===== config.mk =====
export PLATFORM = ihp-sg13g2
export DESIGN_NAME = bus_cycle_sequencer_flat
export DESIGN_NICKNAME = d
export VERILOG_FILES = /design/src/rtl/bus_cycle_sequencer_if.sv /design/src/rtl/bus_cycle_sequencer.sv /design/src/flat_wrapper.sv
export SDC_FILE = /design/constraint.sdc
export NUM_CORES = 1
export LEC_CHECK = 0
export BUFFER_PORTS_ARGS = -buffer_cell sg13g2_buf_2
export CORE_AREA = 20 20 83 86
export CTS_CLUSTER_SIZE = 6
export DETAILED_ROUTE_END_ITERATION = 10
export DIE_AREA = 0 0 103 106
export PLACE_DENSITY_LB_ADDON = 0.25
export SYNTH_ARGS = -nofsm -noshare
export SYNTH_HDL_FRONTEND = slang
export SYNTH_SLANG_ARGS = --single-unit

===== constraint.sdc =====
create_clock -name CLK -period 1 [get_ports CLK]
set_clock_uncertainty 0.15 [all_clocks]
set_input_delay 0.05 -clock CLK [delete_from_list [all_inputs] [get_ports CLK]]
set_output_delay 0.05 -clock CLK [all_outputs]
set_load 0.02 [all_outputs]

===== src/rtl/bus_cycle_sequencer_if.sv =====
// CPU-side bus bundle for the chip-select sequencer: request inputs plus
// the four active-low chip enables, ACK and WP_ERR pulses.
interface bus_cycle_sequencer_if;
  logic [15:13] ADDR;
  logic         RW;
  logic         VALID;
  logic         EEPROM_CE_N;
  logic         RAM_CE_N;
  logic         VIA_CE_N;
  logic         ACIA_CE_N;
  logic         ACK;
  logic         WP_ERR;

  modport slave (
    input  ADDR, RW, VALID,
    output EEPROM_CE_N, RAM_CE_N, VIA_CE_N, ACIA_CE_N, ACK, WP_ERR
  );

  modport master (
    output ADDR, RW, VALID,
    input  EEPROM_CE_N, RAM_CE_N, VIA_CE_N, ACIA_CE_N, ACK, WP_ERR
  );
endinterface


===== src/rtl/bus_cycle_sequencer.sv =====
// Chip-select sequencer: decodes ADDR[15:13], stretches the selected CE_N for a
// per-device wait count, then pulses ACK. Optional macro EEPROM_WP_EN blocks EEPROM writes.
module bus_cycle_sequencer #(
  parameter int RAM_WAIT    = 0,
  parameter int VIA_WAIT    = 1,
  parameter int ACIA_WAIT   = 2,
  parameter int EEPROM_WAIT = 3,
  parameter int CNT_W       = 4
) (
  input logic                  CLK,
  input logic                  RESET,
  bus_cycle_sequencer_if.slave bus
);

  localparam logic [1:0] ST_IDLE   = 2'd0;
  localparam logic [1:0] ST_ACCESS = 2'd1;
  localparam logic [1:0] ST_DONE   = 2'd2;
  localparam logic [1:0] ST_WPERR  = 2'd3;

  localparam logic [1:0] RG_RAM    = 2'd0;
  localparam logic [1:0] RG_VIA    = 2'd1;
  localparam logic [1:0] RG_ACIA   = 2'd2;
  localparam logic [1:0] RG_EEPROM = 2'd3;

  logic [1:0]       state_q, state_d;
  logic [1:0]       region_q, region_d;
  logic [1:0]       addr_region;
  logic [CNT_W-1:0] cnt_q, cnt_d;
  logic [CNT_W-1:0] wait_sel;
  logic [3:0]       ce_n_q, ce_n_d;
  logic             ack_q, ack_d;
  logic             wp_block;

  always_comb begin
    case (bus.ADDR)
      3'b100:         addr_region = RG_VIA;
      3'b101:         addr_region = RG_ACIA;
      3'b110, 3'b111: addr_region = RG_EEPROM;
      default:        addr_region = RG_RAM;
    endcase
  end

  always_comb begin
    case (addr_region)
      RG_VIA:    wait_sel = CNT_W'(VIA_WAIT);
      RG_ACIA:   wait_sel = CNT_W'(ACIA_WAIT);
      RG_EEPROM: wait_sel = CNT_W'(EEPROM_WAIT);
      default:   wait_sel = CNT_W'(RAM_WAIT);
    endcase
  end

`ifdef EEPROM_WP_EN
  assign wp_block = !bus.RW && (addr_region == RG_EEPROM);
`else
  assign wp_block = 1'b0;
`endif

  // Abort (VALID dropped) takes priority over wait expiry while in ACCESS.
  always_comb begin
    state_d  = state_q;
    region_d = region_q;
    cnt_d    = cnt_q;
    case (state_q)
      ST_IDLE: begin
        if (bus.VALID) begin
          region_d = addr_region;
          if (wp_block) begin
            state_d = ST_WPERR;
          end else begin
            cnt_d   = wait_sel;
            state_d = ST_ACCESS;
          end
        end
      end
      ST_ACCESS: begin
        if (!bus.VALID) begin
          state_d = ST_IDLE;
        end else if (cnt_q != '0) begin
          cnt_d = cnt_q - 1'b1;
        end else begin
          state_d = ST_DONE;
        end
      end
      default: state_d = ST_IDLE;
    endcase
  end

  // Outputs are registered from the next state so they line up with it.
  always_comb begin
    ce_n_d = 4'b1111;
    if ((state_d == ST_ACCESS) || (state_d == ST_DONE)) begin
      ce_n_d[region_d] = 1'b0;
    end
    ack_d = (state_d == ST_DONE) || (state_d == ST_WPERR);
  end

  always_ff @(posedge CLK) begin
    if (RESET) begin
      state_q  <= ST_IDLE;
      region_q <= RG_RAM;
      cnt_q    <= '0;
      ce_n_q   <= 4'b1111;
      ack_q    <= 1'b0;
    end else begin
      state_q  <= state_d;
      region_q <= region_d;
      cnt_q    <= cnt_d;
      ce_n_q   <= ce_n_d;
      ack_q    <= ack_d;
    end
  end

`ifdef EEPROM_WP_EN
  logic wp_err_q;

  always_ff @(posedge CLK) begin
    if (RESET) begin
      wp_err_q <= 1'b0;
    end else begin
      wp_err_q <= (state_d == ST_WPERR);
    end
  end

  assign bus.WP_ERR = wp_err_q;
`else
  assign bus.WP_ERR = 1'b0;
`endif

  assign bus.RAM_CE_N    = ce_n_q[RG_RAM];
  assign bus.VIA_CE_N    = ce_n_q[RG_VIA];
  assign bus.ACIA_CE_N   = ce_n_q[RG_ACIA];
  assign bus.EEPROM_CE_N = ce_n_q[RG_EEPROM];
  assign bus.ACK         = ack_q;

endmodule


===== src/flat_wrapper.sv =====
// flat-port wrapper written by rule: the top's interface ports become plain ports
module bus_cycle_sequencer_flat 
#(
  parameter int RAM_WAIT    = 0,
  parameter int VIA_WAIT    = 1,
  parameter int ACIA_WAIT   = 2,
  parameter int EEPROM_WAIT = 3,
  parameter int CNT_W       = 4
)
  (CLK, RESET, bus_ADDR, bus_RW, bus_VALID, bus_EEPROM_CE_N, bus_RAM_CE_N, bus_VIA_CE_N, bus_ACIA_CE_N, bus_ACK, bus_WP_ERR);
  bus_cycle_sequencer_if bus_i ();
  input logic CLK;
  input logic RESET;
  input wire logic [$bits(bus_i.ADDR)-1:0] bus_ADDR;
  input wire logic [$bits(bus_i.RW)-1:0] bus_RW;
  input wire logic [$bits(bus_i.VALID)-1:0] bus_VALID;
  output wire logic [$bits(bus_i.EEPROM_CE_N)-1:0] bus_EEPROM_CE_N;
  output wire logic [$bits(bus_i.RAM_CE_N)-1:0] bus_RAM_CE_N;
  output wire logic [$bits(bus_i.VIA_CE_N)-1:0] bus_VIA_CE_N;
  output wire logic [$bits(bus_i.ACIA_CE_N)-1:0] bus_ACIA_CE_N;
  output wire logic [$bits(bus_i.ACK)-1:0] bus_ACK;
  output wire logic [$bits(bus_i.WP_ERR)-1:0] bus_WP_ERR;
  assign bus_i.ADDR = bus_ADDR;
  assign bus_i.RW = bus_RW;
  assign bus_i.VALID = bus_VALID;
  assign bus_EEPROM_CE_N = bus_i.EEPROM_CE_N;
  assign bus_RAM_CE_N = bus_i.RAM_CE_N;
  assign bus_VIA_CE_N = bus_i.VIA_CE_N;
  assign bus_ACIA_CE_N = bus_i.ACIA_CE_N;
  assign bus_ACK = bus_i.ACK;
  assign bus_WP_ERR = bus_i.WP_ERR;
  bus_cycle_sequencer #(.RAM_WAIT(RAM_WAIT), .VIA_WAIT(VIA_WAIT), .ACIA_WAIT(ACIA_WAIT), .EEPROM_WAIT(EEPROM_WAIT), .CNT_W(CNT_W)) u_core (.CLK(CLK), .RESET(RESET), .bus(bus_i));
endmodule

==> results of run 1 <==
[through the flow]
step / std cells / hold slack [ps]
finish: 106 / 7.38
global route: 106 / 5.80
CTS: 103 / 3.30
detailed placement: 92 / 78.4
global placement: 92 / 80.6
floorplan: 76 / -47.3
[layer usage]
| layer | vias up | track usage | part of all wire | wire length [um] |
|---|---|---|---|---|
| Metal5 | - | 0 | 0 | 0 |
| Metal2 | 238 | 0.0630 | 0.50 | 955 |
| Metal4 | 0 | 0 | 0.018 | 34 |
| Metal3 | 11 | 0.0421 | 0.48 | 926 |
| Metal1 | 302 | - | - | - |
[cell usage after synthesis, drive strengths merged]
cell type	count	share of area
a21o	1	0.012
a21oi	5	0.042
a221oi	2	0.027
and2	1	0.0083
and4	1	0.013
buf	2	0.028
dfrbpq	12	0.54
inv	7	0.035
nand2	2	0.013
nand2b	3	0.035
nand4	1	0.010
nor2	5	0.037
nor2b	2	0.017
nor3	10	0.083
nor4	2	0.030
o21ai	6	0.050
or2	1	0.0083
tiehi	1	0.0067
tielo	1	0.0067
[critical path, stage by stage (launching register included)]
cell and delay, ps:
dfrbpq_2 190, nand2b_2 140, buf_1 100, nor2_2 70, buf_2 110, nor3_1 50
o21ai_1 80
[layout make-up]
type	count	area, um2	share of cell area
clock buffer	4	34.5	0.0236
inverter	7	38.1	0.0261
multi-input combinational	42	437	0.299
sequential	12	591	0.404
tie	13	94.3	0.0645
timing repair buffer	28	267	0.182
[where the power goes]
part / switching (mW) / internal [mW]
clock: 0.0962 / 0.0712
sequential: 0.00605 / 0.647
combinational: 0.0640 / 0.0546
[logic make-up (layout without fill, tap and decap cells)]
group | Yosys count | after routing | share of synthesized area
other | 2 | 13 | 0.0133
flip-flops | 12 | 12 | 0.539
buffers and inverters | 9 | 39 | 0.0632
AND/OR/NAND/NOR | 28 | 28 | 0.255
AO/OA/AOI/OAI | 14 | 14 | 0.130
[final timing paths]
path                                      from                            end  slack, ps  cells after the start
hold / removal                     bus_ADDR[0]  u_core.region_q[0]$_SDFF_PP0_          7                      4
setup / recovery     u_core.bus.ACK$_SDFF_PP0_    u_core.ce_n_q[1]$_SDFF_PP1_          4                      6
setup reg to reg     u_core.bus.ACK$_SDFF_PP0_    u_core.ce_n_q[1]$_SDFF_PP1_          4                      6
hold reg to reg   u_core.cnt_q[3]$_SDFFE_PP0P_   u_core.cnt_q[3]$_SDFFE_PP0P_        160                      2
[state kept, by name (all words and copies together), names as in the netlist]
register and cells:
u_core.ce_n_q 4, u_core.cnt_q 4, u_core.region_q 2, u_core.bus.ACK 1
u_core.state_q 1
[repair_timing]
action / CTS / global route
pin swaps: 2 / 10
hold buffers: 4 / 0
hold endpoints to repair: 10 / 0
setup buffers: 4 / 4
setup endpoints to repair: 2 / 10
gates resized for setup: 2 / 8
==> flow_metrics.tcl, run 1 <==
set metrics [dict create \
    design_area_mm2 0.00146 \
    worst_pin_slew_ps 212 \
    diodes 0 \
    cts.sinks 12 \
    layout_common_cells "buf_2, tiehi, buf_1, dfrbpq_1, nor3_1" \
    p_leak_nw 148 \
    route.detailed.drc 0 \
    setup_violations 0 \
    synth-seq-area-share 0.539 \
    final_util 0.388 \
    grt_overflow 0 \
    cts_buffers 3 \
    hp-class "input port to register" \
    layout_commonest_cell "buf_2" \
    crit_fanout 7 \
    cp.required_ps 900 \
    synth_cell_types 23 \
    synthCells 65 \
    wl_um 1920 \
    core_area_mm2 0.00377 \
    post-route-min-period_ps 996 \
    dieArea_mm2 0.0109 \
    power_mw 0.939 \
    power_per_cell_area_mw_per_mm2 642 \
    clk_latency_ps 170 \
    max_cap_violations 0 \
    syn2layout_area_growth_pct 34.1 \
    status "completed" \
    peakVddDrop_mv 2.52 \
    vias_per_cell 5.20 \
    num_io_pins 13 \
    wl_per_cell_um 18.1 \
    avgSynthCellArea_um2 16.8 \
    netlist_area_mm2 0.00109 \
    timing.final.ws_setup_ps 3.53 \
    grt_pass1_wl_um 3070 \
    start_util 0.289 \
    dr.pass1.iters 4 \
    place_ws_ps -4.84 \
    critical_path_arrival_ps 900 \
    cts_max_level 1 \
    hpwl_um 1390 \
    fin_setup_tns_ps 0 \
    rsz0062_at_grt "true" \
    vias 551 \
    cts_tree "done" \
    drive_gt1_frac 0.264 \
    finalNetCount 114 \
    hold_violations 0 \
    crit_path_end_kind "register" \
    grt_max_degree 8 \
    post-route-period-util 0.996 \
    port_buffers 10 \
    cts_root_buffer "buf_2" \
    gr-usage-all-layers 0.0255 \
    drv_fanout 0 \
    max_freq_mhz 1000 \
    drt-initial-drc-count 29 \
    ys_ff_latch 12 \
    relSlewSlack 0.916 \
    dpl_cell_area_mm2 0.00129 \
    rows 16 \
    clk_pin_slew_ps 70 \
    antenna_found_initial 0 \
    tapCellCount 0 \
    maxSlewViolCount 0 \
    fill_cells 252 \
    ys.warnings.count 1 \
    die_y_um 106 \
    antenna_left 0 \
    grt_pass1_vias 550 \
    die_w_um 103 \
    cts_buffer_depth 2 \
    place_congestion 0.484 \
    critPathKind "register to register" \
    cp-start-kind "register" \
]
No activity file was read; power rests on OpenSTA's default activity.
==> inputs of run 2 (changes only) <==
--- a/config.mk
+++ b/config.mk
@@ -5,6 +5,7 @@
 export SDC_FILE = /design/constraint.sdc
 export NUM_CORES = 1
 export LEC_CHECK = 0
+export ABC_AREA = 1
 export BUFFER_PORTS_ARGS = -buffer_cell sg13g2_buf_2
 export CORE_AREA = 20 20 83 86
 export CTS_CLUSTER_SIZE = 6
==> flow_metrics.tcl, run 2 <==
set metrics [dict create \
    top_usage_layer "Metal2" \
    start_util 0.293 \
    tapCellCount 0 \
    p_leak_nw 152 \
    dr.pass1.iters 4 \
    use_metal3 0.0362 \
    port_buffers 10 \
    wl_um 1740 \
    grt_max_degree 7 \
    syn2layout_area_growth_pct 25.4 \
    critical_path_arrival_ps 840 \
    route.detailed.drc 0 \
    crit_fanout 5 \
    setup_violations 0 \
    cts_buffers 3 \
    ys_top_cells_by_count "nand2_1, dfrbpq_1, nor2_1, nand3_1, o21ai_1" \
    avgSynthCellArea_um2 14.8 \
    max_cap_violations 0 \
    holdWs_ps -8.38 \
    cts_tree "done" \
    finalNetCount 115 \
    die_y_um 106 \
    clk_latency_ps 170 \
    hp-class "input port to register" \
    design_area_mm2 0.00139 \
    die_w_um 103 \
    dpl_cell_area_mm2 0.00129 \
    status "complete, but fails checks" \
    layout_common_cells "nand2_1, buf_2, tiehi" \
    hold_violations 1 \
    yosysTopAreaCell "dfrbpq_1" \
    metal4_usage 0 \
    top_regs "u_core.ce_n_q (4), u_core.cnt_q (4), u_core.region_q (2)" \
    grt_overflow 0 \
    synth-seq-area-share 0.531 \
    ys.warnings.count 1 \
    synth_top_area_share 0.531 \
    grt_pass1_wl_um 2710 \
    grt_pass1_vias 459 \
    drv_fanout 0 \
    final_util 0.368 \
    cp-start-kind "register" \
    hpwl_um 1360 \
    antenna_found_initial 0 \
    rows 16 \
    power_per_cell_area_mw_per_mm2 693 \
    synth_cell_types 17 \
    cp.required_ps 900 \
    cts_root_buffer "buf_2" \
    post-route-min-period_ps 946 \
    worst_pin_slew_ps 181 \
    fill_cells 262 \
    failed_checks "hold timing" \
    clk_pin_slew_ps 70 \
    max_freq_mhz 1060 \
    synth.area.top_cells "dfrbpq_1, nand2_1, nor2_1" \
    relSlewSlack 0.928 \
    post-route-period-util 0.946 \
    synthFlopType "dfrbpq_1" \
    place_congestion 0.455 \
    cts_max_level 1 \
    wl_per_cell_um 16.4 \
    maxSlewViolCount 0 \
    peakVddDrop_mv 4.14 \
    vias_per_cell 4.51 \
    synthCells 75 \
    critPathKind "register to register" \
    netlist_area_mm2 0.00111 \
    power_mw 0.962 \
    crit_path_end_kind "register" \
    drive_gt1_frac 0.292 \
    antenna_left 0 \
    cts_buffer_depth 2 \
    drt-initial-drc-count 22 \
    metal2_usage 0.0630 \
    rsz0062_at_grt "true" \
    synth.most_common_cell "nand2_1" \
    core_area_mm2 0.00377 \
    dieArea_mm2 0.0109 \
    cts.sinks 12 \
    diodes 0 \
    gr-usage-all-layers 0.0238 \
    num_io_pins 13 \
    vias 478 \
    ys_ff_latch 12 \
]
==> run 2: cell types whose count changed in the layout (fill, tap and decap cells not counted), moves of 3 or more <==
cell / previous run / this run
buf_1: 10 / 6
buf_2: 18 / 14
dlygate4sd3_1: 4 / 1
inv_2: 0 / 3
nand2_1: 2 / 14
nand2_2: 0 / 3
nand2b_1: 1 / 4
nand3_1: 0 / 6
nor2_1: 3 / 6
nor2_2: 2 / 6
nor3_1: 9 / 0
==> run 2: cell type report <==
cell class / instances / area (um2) / share of cell area
repair buffers: 18 / 160 / 0.115
inverters: 9 / 59.9 / 0.0431
flip-flops and latches: 12 / 591 / 0.426
clock buffers: 3 / 27.2 / 0.0196
tie cells: 13 / 94.3 / 0.0680
multi-input cells: 51 / 455 / 0.328
==> run 2: routing by layer <==
| metal | wire length (um) | vias up | part of all wire |
|---|---|---|---|
| Metal5 | 0 | - | 0 |
| Metal3 | 659 | 2 | 0.38 |
| Metal2 | 1070 | 188 | 0.62 |
| Metal4 | 3 | 0 | 0.0017 |
| Metal1 | - | 288 | - |
==> run 2: final timing paths <==
check | endpoint | from | slack [ps] | cells past startpoint
max reg2reg | u_core.ce_n_q[2]$_SDFF_PP1_ | u_core.bus.ACK$_SDFF_PP0_ | 50 | 5
min reg2reg | u_core.cnt_q[2]$_SDFFE_PP0P_ | u_core.cnt_q[2]$_SDFFE_PP0P_ | 160 | 2
max | u_core.ce_n_q[2]$_SDFF_PP1_ | u_core.bus.ACK$_SDFF_PP0_ | 50 | 5
min | u_core.ce_n_q[3]$_SDFF_PP1_ | bus_VALID | -8 | 4
==> run 2: stage by stage <==
stage                     setup TNS, ps  hold slack, ps  worst slack, ps  cells
after global placement                0            52.1             39.6     98
final                                 0           -8.38             53.6    106
after floorplan                       0           -46.4             53.0     86
after global routing              -74.0            3.90            -20.5    106
after detailed placement              0            55.8             37.0     98
after CTS                             0            15.2             9.56    102
==> run 2: report_power, final <==
group          switching, mW  internal (mW)
sequential           0.00936          0.659
combinational         0.0788         0.0564
clock                 0.0972         0.0602
==> run 2: cell families (layout without fill, tap and decap cells) <==
kind of cell | after synthesis | after routing | share of synthesized area
and+or+nand+nor | 42 | 42 | 0.316
DFF | 12 | 12 | 0.531
buffers and inverters | 10 | 30 | 0.0607
AOI/OAI and AO/OA | 8 | 8 | 0.0656
other | 2 | 13 | 0.0131
xor gates and xnor gates | 1 | 1 | 0.0131
==> run 2: timing repair <==
item | CTS | global route
hold buffers | 1 | 0
gates resized for setup | 0 | 7
endpoints found under the setup margin | 0 | 11
endpoints found under the hold margin | 4 | 0
setup buffers | 0 | 4
==> run 2: worst max-delay path, stage by stage (launching register included) <==
cell and delay [ps]:
dfrbpq_2 210, nor2_2 70, nand2_2 90, o21ai_1 180, inv_2 80, nand3_1 50
